[src/rtl/sn76489_pkg.sv]
// sn76489_pkg: register map, PSG byte layout and writer FSM states shared by the bus writer.
package sn76489_pkg;

  localparam logic [2:0] FREQ1_REG         = 3'd0;
  localparam logic [2:0] FREQ3_REG         = 3'd1;
  localparam logic [2:0] FREQ2_REG         = 3'd2;
  localparam logic [2:0] NOISE_CONTROL_REG = 3'd3;
  localparam logic [2:0] ATT1_REG          = 3'd4;
  localparam logic [2:0] ATT3_REG          = 3'd5;
  localparam logic [2:0] ATT2_REG          = 3'd6;
  localparam logic [2:0] NOISE_ATT_REG     = 3'd7;

  // Byte layout on d[7:0]
  localparam int unsigned LATCH_FLAG_BIT = 0;
  localparam int unsigned REG_LSB        = 1;
  localparam int unsigned REG_MSB        = 3;
  localparam int unsigned NIBBLE_LSB     = 4;
  localparam int unsigned NIBBLE_MSB     = 7;
  localparam int unsigned DATA_LSB       = 2;
  localparam int unsigned DATA_MSB       = 7;
  localparam int unsigned NOISE_LSB      = 5;
  localparam int unsigned NOISE_MSB      = 7;

  // Queued request: {reg[2:0], value[9:0]}
  localparam int unsigned REQ_W = 13;

  typedef enum logic [2:0] {
    ST_IDLE,
    ST_SETUP,
    ST_STROBE,
    ST_ACK,
    ST_RELEASE
  } writer_state_t;

  typedef struct packed {
    logic       two;
    logic [7:0] byte2;
    logic [7:0] byte1;
  } psg_bytes_t;

  // Map a register write onto one latch byte, plus a data byte for tone registers.
  function automatic psg_bytes_t encode_request(input logic [2:0] r, input logic [9:0] v);
    psg_bytes_t b;
    b = '0;
    b.byte1[LATCH_FLAG_BIT]   = 1'b1;
    b.byte1[REG_MSB:REG_LSB]  = r;
    case (r)
      FREQ1_REG, FREQ2_REG, FREQ3_REG: begin
        b.byte1[NIBBLE_MSB:NIBBLE_LSB] = v[9:6];
        b.byte2[DATA_MSB:DATA_LSB]     = v[5:0];
        b.two                          = 1'b1;
      end
      NOISE_CONTROL_REG: b.byte1[NOISE_MSB:NOISE_LSB] = v[2:0];
      ATT1_REG, ATT2_REG, ATT3_REG, NOISE_ATT_REG:
        b.byte1[NIBBLE_MSB:NIBBLE_LSB] = v[3:0];
      default: b.byte1[NIBBLE_MSB:NIBBLE_LSB] = v[3:0];
    endcase
    return b;
  endfunction

endpackage

[src/rtl/sn76489_req_fifo.sv]
// sn76489_req_fifo: registered synchronous FIFO with full/empty flags and occupancy count.
module sn76489_req_fifo #(
  parameter int unsigned DEPTH = 4,
  parameter int unsigned WIDTH = 13
) (
  input  logic                       i_clk,
  input  logic                       i_rst,
  input  logic                       i_push,
  input  logic [WIDTH-1:0]           i_data,
  input  logic                       i_pop,
  output logic [WIDTH-1:0]           o_data,
  output logic                       o_full,
  output logic                       o_empty,
  output logic [$clog2(DEPTH):0]     o_count
);
  localparam int unsigned PTR_W = $clog2(DEPTH);
  localparam int unsigned CNT_W = PTR_W + 1;

  logic [WIDTH-1:0] r_mem [DEPTH];
  logic [PTR_W-1:0] r_wr_ptr;
  logic [PTR_W-1:0] r_rd_ptr;
  logic [CNT_W-1:0] r_count;
  logic             w_do_push;
  logic             w_do_pop;

  assign o_full    = (r_count == CNT_W'(DEPTH));
  assign o_empty   = (r_count == '0);
  assign o_count   = r_count;
  assign o_data    = r_mem[r_rd_ptr];
  assign w_do_push = i_push && !o_full;
  assign w_do_pop  = i_pop && !o_empty;

  // Storage, pointers and occupancy; cleared asynchronously on reset.
  always_ff @(posedge i_clk or posedge i_rst) begin
    if (i_rst) begin
      for (int unsigned i = 0; i < DEPTH; i++) r_mem[PTR_W'(i)] <= '0;
      r_wr_ptr <= '0;
      r_rd_ptr <= '0;
      r_count  <= '0;
    end else begin
      if (w_do_push) begin
        r_mem[r_wr_ptr] <= i_data;
        r_wr_ptr        <= r_wr_ptr + 1'b1;
      end
      if (w_do_pop) r_rd_ptr <= r_rd_ptr + 1'b1;
      case ({w_do_push, w_do_pop})
        2'b10:   r_count <= r_count + 1'b1;
        2'b01:   r_count <= r_count - 1'b1;
        default: r_count <= r_count;
      endcase
    end
  end

endmodule

[src/rtl/sn76489_bus_writer.sv]
// sn76489_bus_writer: queues PSG register writes and plays them out on the SN76489 CPU bus.
module sn76489_bus_writer
  import sn76489_pkg::*;
#(
  parameter int unsigned FIFO_DEPTH     = 4,
  parameter int unsigned SETUP_CYCLES   = 2,
  parameter int unsigned HOLD_CYCLES    = 1,
  parameter int unsigned TIMEOUT_CYCLES = 255
) (
  input  logic       clock,
  input  logic       reset,
  input  logic       req_valid,
  output logic       req_ready,
  input  logic [2:0] req_reg,
  input  logic [9:0] req_value,
  input  logic       psg_ready,
  output logic [7:0] d,
  output logic       nWE,
  output logic       nCE,
  output logic       busy,
  output logic       timeout_err
);
  localparam int unsigned CNT_W        = $clog2(FIFO_DEPTH) + 1;
  localparam logic [7:0]  SETUP_LAST   = 8'(SETUP_CYCLES - 1);
  localparam logic [7:0]  HOLD_LAST    = 8'(HOLD_CYCLES - 1);
  localparam logic [7:0]  TIMEOUT_LAST = 8'(TIMEOUT_CYCLES);

  writer_state_t    r_state, w_next_state;
  logic [7:0]       r_cnt, w_next_cnt;
  logic [7:0]       r_d, w_next_d;
  logic [7:0]       r_byte2, w_next_byte2;
  logic             r_second, w_next_second;
  logic             r_strobe_n;
  logic             r_busy;
  logic             r_timeout;
  logic             w_timeout;

  logic             w_push;
  logic             w_pop;
  logic             w_full;
  logic             w_empty;
  logic [CNT_W-1:0] w_count;
  logic [REQ_W-1:0] w_fifo_data;
  logic             w_nonempty_next;
  psg_bytes_t       w_enc;

  assign req_ready   = !w_full;
  assign w_push      = req_valid && !w_full;
  assign w_enc       = encode_request(w_fifo_data[12:10], w_fifo_data[9:0]);
  assign d           = r_d;
  assign nWE         = r_strobe_n;
  assign nCE         = r_strobe_n;
  assign busy        = r_busy;
  assign timeout_err = r_timeout;

  sn76489_req_fifo #(
    .DEPTH (FIFO_DEPTH),
    .WIDTH (REQ_W)
  ) u_fifo (
    .i_clk   (clock),
    .i_rst   (reset),
    .i_push  (w_push),
    .i_data  ({req_reg, req_value}),
    .i_pop   (w_pop),
    .o_data  (w_fifo_data),
    .o_full  (w_full),
    .o_empty (w_empty),
    .o_count (w_count)
  );

  // FIFO occupancy after this edge, so busy can be a flop yet track the queue exactly.
  always_comb begin
    w_nonempty_next = (w_count != '0);
    if (w_push && !w_pop)      w_nonempty_next = 1'b1;
    else if (w_pop && !w_push) w_nonempty_next = (w_count > CNT_W'(1));
  end

  // Next state, shared wait/setup/hold counter and next values for the registered bus outputs.
  always_comb begin
    w_next_state  = r_state;
    w_next_cnt    = r_cnt + 8'd1;
    w_next_d      = r_d;
    w_next_byte2  = r_byte2;
    w_next_second = r_second;
    w_timeout     = 1'b0;
    w_pop         = 1'b0;
    case (r_state)
      ST_IDLE: begin
        w_next_cnt = '0;
        if (!w_empty) begin
          w_pop         = 1'b1;
          w_next_d      = w_enc.byte1;
          w_next_byte2  = w_enc.byte2;
          w_next_second = w_enc.two;
          w_next_state  = ST_SETUP;
        end
      end
      ST_SETUP: begin
        if (r_cnt == SETUP_LAST) begin
          w_next_cnt   = '0;
          w_next_state = ST_STROBE;
        end
      end
      ST_STROBE: begin
        if (!psg_ready) begin
          w_next_cnt   = '0;
          w_next_state = ST_ACK;
        end else if (r_cnt == TIMEOUT_LAST) begin
          w_next_cnt    = '0;
          w_timeout     = 1'b1;
          w_next_second = 1'b0;
          w_next_state  = ST_RELEASE;
        end
      end
      ST_ACK: begin
        if (psg_ready) begin
          w_next_cnt   = '0;
          w_next_state = ST_RELEASE;
        end else if (r_cnt == TIMEOUT_LAST) begin
          w_next_cnt    = '0;
          w_timeout     = 1'b1;
          w_next_second = 1'b0;
          w_next_state  = ST_RELEASE;
        end
      end
      ST_RELEASE: begin
        if (r_cnt == HOLD_LAST) begin
          w_next_cnt = '0;
          if (r_second) begin
            w_next_d      = r_byte2;
            w_next_second = 1'b0;
            w_next_state  = ST_SETUP;
          end else begin
            w_next_state = ST_IDLE;
          end
        end
      end
      default: begin
        w_next_cnt   = '0;
        w_next_state = ST_IDLE;
      end
    endcase
  end

  // State register plus output flops; strobes and busy are registered from the next state.
  always_ff @(posedge clock or posedge reset) begin
    if (reset) begin
      r_state    <= ST_IDLE;
      r_cnt      <= '0;
      r_d        <= '0;
      r_byte2    <= '0;
      r_second   <= 1'b0;
      r_strobe_n <= 1'b1;
      r_busy     <= 1'b0;
      r_timeout  <= 1'b0;
    end else begin
      r_state    <= w_next_state;
      r_cnt      <= w_next_cnt;
      r_d        <= w_next_d;
      r_byte2    <= w_next_byte2;
      r_second   <= w_next_second;
      r_strobe_n <= !((w_next_state == ST_STROBE) || (w_next_state == ST_ACK));
      r_busy     <= (w_next_state != ST_IDLE) || w_nonempty_next;
      r_timeout  <= w_timeout;
    end
  end

endmodule

[config.mk]
export PLATFORM = ihp-sg13g2
export DESIGN_NAME = sn76489_bus_writer
export DESIGN_NICKNAME = d
export VERILOG_FILES = /design/src/rtl/sn76489_pkg.sv /design/src/rtl/sn76489_req_fifo.sv /design/src/rtl/sn76489_bus_writer.sv
export SDC_FILE = /design/constraint.sdc
export NUM_CORES = 1
export LEC_CHECK = 0
export BUFFER_PORTS_ARGS = -buffer_cell sg13g2_buf_4
export CAP_MARGIN = 10
export CORE_MARGIN = 25
export CORE_UTILIZATION = 35
export DETAILED_ROUTE_END_ITERATION = 8
export GPL_ROUTABILITY_DRIVEN = 0
export HOLD_SLACK_MARGIN = 0.08
export PLACE_DENSITY_LB_ADDON = 0.05
export SYNTH_ARGS = -nofsm -noshare
export SYNTH_HDL_FRONTEND = slang
export SYNTH_SLANG_ARGS = --single-unit
[constraint.sdc]
create_clock -name clock -period 2.6 [get_ports clock]
set_clock_uncertainty 0.2 [all_clocks]
set_input_delay 0.52 -clock clock [delete_from_list [all_inputs] [get_ports clock]]
set_output_delay 0.52 -clock clock [all_outputs]
set_load 0.1 [all_outputs]
==> impl_metrics.csv, run 1 <==
group,metric,value,unit
floorplan,die_x,196,µm
global_route,grt_pass1_wl,19900,µm
power_and_ir_drop,comb_power_share,0.303,
setup_path,start_kind,"flop",
placement,port_buffers,29,
detailed_routing,totalWireLength,12600,µm
global_route,grt.total_usage,0.0463,
cells_and_area,final.fill_count,1230,
sta,period_share,0.648,
sta,fin_setup_tns,0,ns
detailed_routing,dr_total_vias,2476,
sta,hold_viol,0,
synthesis,synth_cells,328,
floorplan,coreArea,21000,µm²
cts,cts.sinks,88,
cells_and_area,multi_input_area,2910,µm²
sta,drv_fanout,1,
cts,cts_resized,0,
power_and_ir_drop,p_int,4.56,mW
cts,hold_buffers,0,
setup_path,crit_slowest_cell,"nor3_2",
sta,clock.fmax,594,MHz
global_route,grt-ovfl-total,0,
power_and_ir_drop,p_switching,1.61,mW
setup_path,crit_required,2.57,ns
cells_and_area,regArea,4310,µm²
sta,finalCriticalPeriod,1.68,ns
setup_path,crit_buf_inv,1,
detailed_routing,antenna_left,0,
detailed_routing,drtIter0Drc,118,
synthesis,synth_warnings,1,
setup_path,path_cells,"nor2_1 > a21o_1 > nor3_2 > buf_2 > mux2_1",
power_and_ir_drop,pwr-share-clk,0.220,
power_and_ir_drop,vdd_ir_drop_max,3.90,mV
floorplan,core.rowCount,38,
global_route,grt_pass1_vias,2812,
placement,dp_hpwl,9370,µm
global_route,antenna_found_initial,0,
cts,cts_buffers,17,
cells_and_area,syn_to_final_growth,17.1,%
synthesis,synth_cell_type_count,31,
setup_path,arrival,1.66,ns
synthesis,yosysSeqAreaShare,0.575,
synthesis,synth_area,7500,µm²
floorplan,boundaryPins,30,
synthesis,syn_nets,345,
cells_and_area,final_cell_mix,"88 x dfrbpq_1, 63 x mux2_1, 33 x inv_1, 30 x buf_4, 20 x buf_1",
cts,clkSlewWorstSetupHoldPaths,0.03,ns
detailed_routing,first_pass_iters,4,
job,maxCapViolCount,0,
cts,tritoncts,"done",
setup_path,path_class,"flop to flop",
power_and_ir_drop,total_leakage_power,825,nW
detailed_routing,wl_per_cell,32.1,µm
detailed_routing,via_per_inst,6.28,
cells_and_area,final_common_cell,"dfrbpq_1",
cells_and_area,layout-drive-gt1-share,0.152,
synthesis,avgSynthCellArea,22.9,µm²
cts,clk_latency,0.29,ns
cts,clock-root-buffer,"buf_8",
sta,fin_ws,0.915,ns
sta,slew_viol_final,0,
floorplan,start_util,0.358,
setup_path,max_stage_delay,0.40,ns
sta,finalSetupViolCount,0,
status,violations,"fanout limit",
sta,tightestPinTransition,0.488,ns
cells_and_area,nets,405,
status,status,"finished, violations left",
power_and_ir_drop,p_per_area,702,nW/µm²
min_path,hp-class,"flop to flop",
sta,relSlewSlack,0.805,
cts,cts_buffer_depth,2,
floorplan,die-area,38600,µm²
synthesis,ys_seq_elements,88,
sta,rsz0062_at_grt,"no",
detailed_routing,drc_errors,0,
floorplan,die_h,196,µm
global_route,grt_start_max_net_pins,17,
setup_path,path_max_fanout,8,
setup_path,path_delay_family,"simple AND/OR/NAND/NOR gates",
power_and_ir_drop,pwr-share-seq,0.478,
cts,htreeDepth,4,
floorplan,taps,0,
placement,dp_worst_setup_slack,0.630,ns
power_and_ir_drop,p_sw_frac,0.261,
cells_and_area,post-route-util,0.419,
cts,cts_setup_buffers,0,
cells_and_area,antenna_cells,0,
setup_path,endpoint_kind,"flop",
power_and_ir_drop,power,6.17,mW
==> metrics by stage <==
| step | hold slack (ns) | std cells | cell area, µm² |
|---|---|---|---|
| final | 0.0926 | 394 | 8790 |
| after CTS | 0.0989 | 394 | 8790 |
| after global routing | 0.117 | 394 | 8790 |
| after floorplan | 0.0754 | 328 | 7500 |
| after detailed placement | 0.0902 | 369 | 7990 |
| after global placement | 0.0926 | 369 | 7990 |
==> kinds of logic (layout without fill, tap and decap cells) <==
group                     count (synthesis)  in the layout  synth area share
AOI/OAI and AO/OA                        35             35            0.0476
xor gates and xnor gates                 15             15            0.0290
buffers and inverters                    40            106            0.0372
DFF                                      88             88             0.575
muxes                                    76             76             0.218
and+or+nand+nor                          74             74            0.0931
==> metal layers <==
layer,share of wire,vias to the layer above,track usage,wire (µm)
Metal3,0.45,12,0.0761,5740
Metal5,0,-,0,0
Metal1,-,1368,-,-
Metal4,0.0055,0,0,70
Metal2,0.54,1096,0.113,6830
==> tightest hold or removal path, stage by stage (launching register included) <==
cell      delay (ns)
dfrbpq_1        0.17
inv_1           0.03
o21ai_1         0.05
==> synthesized netlist by cell type, drive strengths merged <==
cell type | instances | area share
and2 | 3 | 0.0036
nor2b | 4 | 0.0053
nor2 | 16 | 0.016
or4 | 3 | 0.0058
a221oi | 2 | 0.0039
or2 | 1 | 0.0012
or3 | 1 | 0.0017
nand2b | 8 | 0.0097
nor3 | 10 | 0.017
a21o | 4 | 0.0068
o21ai | 14 | 0.017
nor4 | 1 | 0.0015
nand4 | 3 | 0.0044
inv | 25 | 0.018
and3 | 2 | 0.0034
dfrbpq | 88 | 0.57
nand3b | 2 | 0.0034
a22oi | 8 | 0.012
a21oi | 7 | 0.0085
mux4 | 13 | 0.066
xnor2 | 8 | 0.015
nand3 | 4 | 0.0048
xor2 | 7 | 0.014
buf | 15 | 0.019
nand2 | 16 | 0.015
mux2 | 63 | 0.15
==> worst paths after layout <==
| kind | cells after the start | slack [ns] | endpoint | startpoint |
|---|---|---|---|---|
| min reg2reg | 2 | 0.09 | r_second | r_second |
| max in group asynchronous | 5 | 1.19 | u_fifo.r_mem[39] | reset |
| max reg2reg | 5 | 0.92 | u_fifo.r_mem[41] | u_fifo.o_count[0] |
| min in group asynchronous | 2 | 0.42 | nCE | reset |
| min | 2 | 0.09 | r_second | r_second |
| max | 5 | 0.92 | u_fifo.r_mem[41] | u_fifo.o_count[0] |
==> sequential cells by signal (all words and copies together), names as in the netlist <==
register         cells
busy                 1
u_fifo.r_mem        52
r_second             1
timeout_err          1
u_fifo.r_rd_ptr      2
r_cnt                8
u_fifo.o_count       3
r_byte2              6
r_state              3
nCE                  1
u_fifo.r_wr_ptr      2
d                    8
==> power by group through the flow <==
stage	logic, mW	registers [mW]	clock network (mW)
after floorplan	1.36	3.06	0
after global placement	1.89	2.98	0
after detailed placement	1.90	2.97	0
after CTS	1.90	2.96	1.39
after global routing	2.04	3.01	1.44
final	1.87	2.94	1.36
==> final cells by class <==
type | instances | share of cell area
flip-flops and latches | 88 | 0.491
clock inverters | 8 | 0.00496
clock buffers | 17 | 0.0853
inverters | 25 | 0.0155
multi-input cells | 200 | 0.331
repair buffers | 56 | 0.0723
Note: power is estimated with default switching activity, not from simulation.
==> run 2, diff against run 1 <==
==> constraint.sdc (replaced) <==
create_clock -name clock -period 1.6 [get_ports clock]
set_clock_uncertainty 0.2 [all_clocks]
set_input_delay 0.32 -clock clock [delete_from_list [all_inputs] [get_ports clock]]
set_output_delay 0.32 -clock clock [all_outputs]
set_load 0.1 [all_outputs]
==> impl_metrics.csv, run 2 (synthesized netlist as in run 1, its figures left out) <==
group,metric,value,unit
cts,clkSlewWorstSetupHoldPaths,0.03,ns
cts,cts_buffer_depth,2,
cells_and_area,antenna_cells,0,
floorplan,core.rowCount,38,
power_and_ir_drop,p_int,7.54,mW
global_route,grt_start_max_net_pins,17,
sta,slew_viol_final,0,
power_and_ir_drop,total_leakage_power,806,nW
setup_path,arrival,1.50,ns
sta,drv_fanout,1,
status,status,"finished, violations left",
cells_and_area,final_cell_mix,"88 x dfrbpq_1, 63 x mux2_1, 34 x buf_4, 32 x inv_1, 21 x buf_1",
detailed_routing,first_pass_iters,4,
cts,htreeDepth,4,
job,maxCapViolCount,0,
cts,clk_latency,0.29,ns
power_and_ir_drop,p_per_area,1100,nW/µm²
global_route,antenna_found_initial,0,
cts,tritoncts,"done",
power_and_ir_drop,vdd_ir_drop_max,9.16,mV
setup_path,endpoint_kind,"flop",
setup_path,start_kind,"primary input",
floorplan,die-area,38600,µm²
setup_path,path_class,"primary input to flop",
power_and_ir_drop,pwr-share-seq,0.469,
detailed_routing,dr_total_vias,2663,
sta,rsz0062_at_grt,"no",
global_route,grt-ovfl-total,0,
sta,hold_viol,0,
cells_and_area,final_common_cell,"dfrbpq_1",
floorplan,start_util,0.358,
detailed_routing,dr_wl_metal4,97,µm
detailed_routing,antenna_left,0,
sta,finalCriticalPeriod,1.52,ns
floorplan,die_x,196,µm
sta,period_share,0.951,
cells_and_area,final_area,9260,µm²
setup_path,crit_required,1.57,ns
global_route,grt_pass1_vias,2982,
cells_and_area,layout-drive-gt1-share,0.180,
detailed_routing,drc_errors,0,
setup_path,path_max_fanout,8,
cells_and_area,syn_to_final_growth,23.4,%
cells_and_area,largest_reg_flops,52,
cts,cts_buffers,17,
detailed_routing,via_per_inst,6.30,
placement,port_buffers,29,
placement,dp_hpwl,9480,µm
cts,clock-root-buffer,"buf_8",
status,violations,"fanout limit",
sta,clock.fmax,657,MHz
floorplan,die_h,196,µm
detailed_routing,top_layer,"Metal4",
global_route,grt_pass1_wl,20300,µm
detailed_routing,drtIter0Drc,91,
sta,tightestPinTransition,0.296,ns
power_and_ir_drop,pwr-share-clk,0.216,
power_and_ir_drop,p_switching,2.67,mW
power_and_ir_drop,p_sw_frac,0.262,
sta,finalSetupViolCount,0,
detailed_routing,metal2_length,6620,µm
detailed_routing,totalWireLength,12800,µm
min_path,hp-class,"primary input to async pin",
cells_and_area,post-route-util,0.442,
detailed_routing,wl_per_cell,30.2,µm
global_route,grt.total_usage,0.0464,
cells_and_area,nets,434,
floorplan,taps,0,
floorplan,coreArea,21000,µm²
sta,relSlewSlack,0.882,
floorplan,boundaryPins,30,
cells_and_area,top_register,"u_fifo.r_mem",
detailed_routing,wl_metal3,6040,µm
cts,cts.sinks,88,
power_and_ir_drop,comb_power_share,0.315,
sta,fin_setup_tns,0,ns
placement,post_dp_cell_area,8180,µm²
run 2: cell types whose count changed in the layout (fill, tap and decap cells not counted), sizes merged:
cell         before  now
dlygate4sd3       0   15
buf              73   87
run 2: worst max-delay path, stage by stage:
cell and delay (ns):
dlygate4sd3_1 0.35, buf_4 0.10, inv_1 0.05, a21oi_2 0.09, nand2_1 0.11, nor2_2 0.13
buf_4 0.17, mux2_1 0.17
run 2: power groups by stage:
| stage | registers [mW] | logic (mW) | clock network (mW) |
|---|---|---|---|
| final | 4.79 | 3.22 | 2.21 |
| after global routing | 4.88 | 3.48 | 2.33 |
| after detailed placement | 4.82 | 3.20 | 0 |
| after global placement | 4.84 | 3.18 | 0 |
| after CTS | 4.80 | 3.23 | 2.25 |
| after floorplan | 4.96 | 2.21 | 0 |
run 2: area by class of cell:
class / count / area, µm²
Fill cell: 1185 / 11700
Sequential cell: 88 / 4310
Multi-Input combinational cell: 200 / 2920
Timing Repair Buffer: 85 / 1100
Clock buffer: 17 / 749
Inverter: 25 / 138
Clock inverter: 8 / 43.5
run 2: timing repair:
item,CTS,global route
resized for setup,0,3
endpoints found under the hold margin,54,0
setup endpoints to repair,0,19
setup buffers,0,2
hold buffers,15,0
run 2: final timing paths:
path,end,cells after the start,from,slack [ns]
worst max-delay path,u_fifo.r_mem[30],8,req_valid,0.08
worst max register to register,d[4],6,u_fifo.r_rd_ptr[0],0.11
min in group clock,r_second,2,r_second,0.10
max in group asynchronous,u_fifo.r_mem[7],4,reset,0.69
worst min-delay path,u_fifo.o_count[2],2,reset,0.1
worst min register to register,r_second,2,r_second,0.1
run 2: metal layers:
metal / global-route usage / vias up
Metal4: 0 / 0
Metal1: - / 1424
Metal2: 0.111 / 1220
Metal5: 0 / -
Metal3: 0.0780 / 19
run 2: per-stage QoR:
stage	worst slack [ns]	std cells	hold WS [ns]	power (mW)
floorplan	0.105	328	0.0754	7.17
global placement	0.0774	381	0.0879	8.02
detailed placement	0.0581	381	0.0890	8.02
CTS	0.00647	421	0.0930	10.3
global route	0.00525	423	0.0922	10.7
finish	0.0785	423	0.0985	10.2
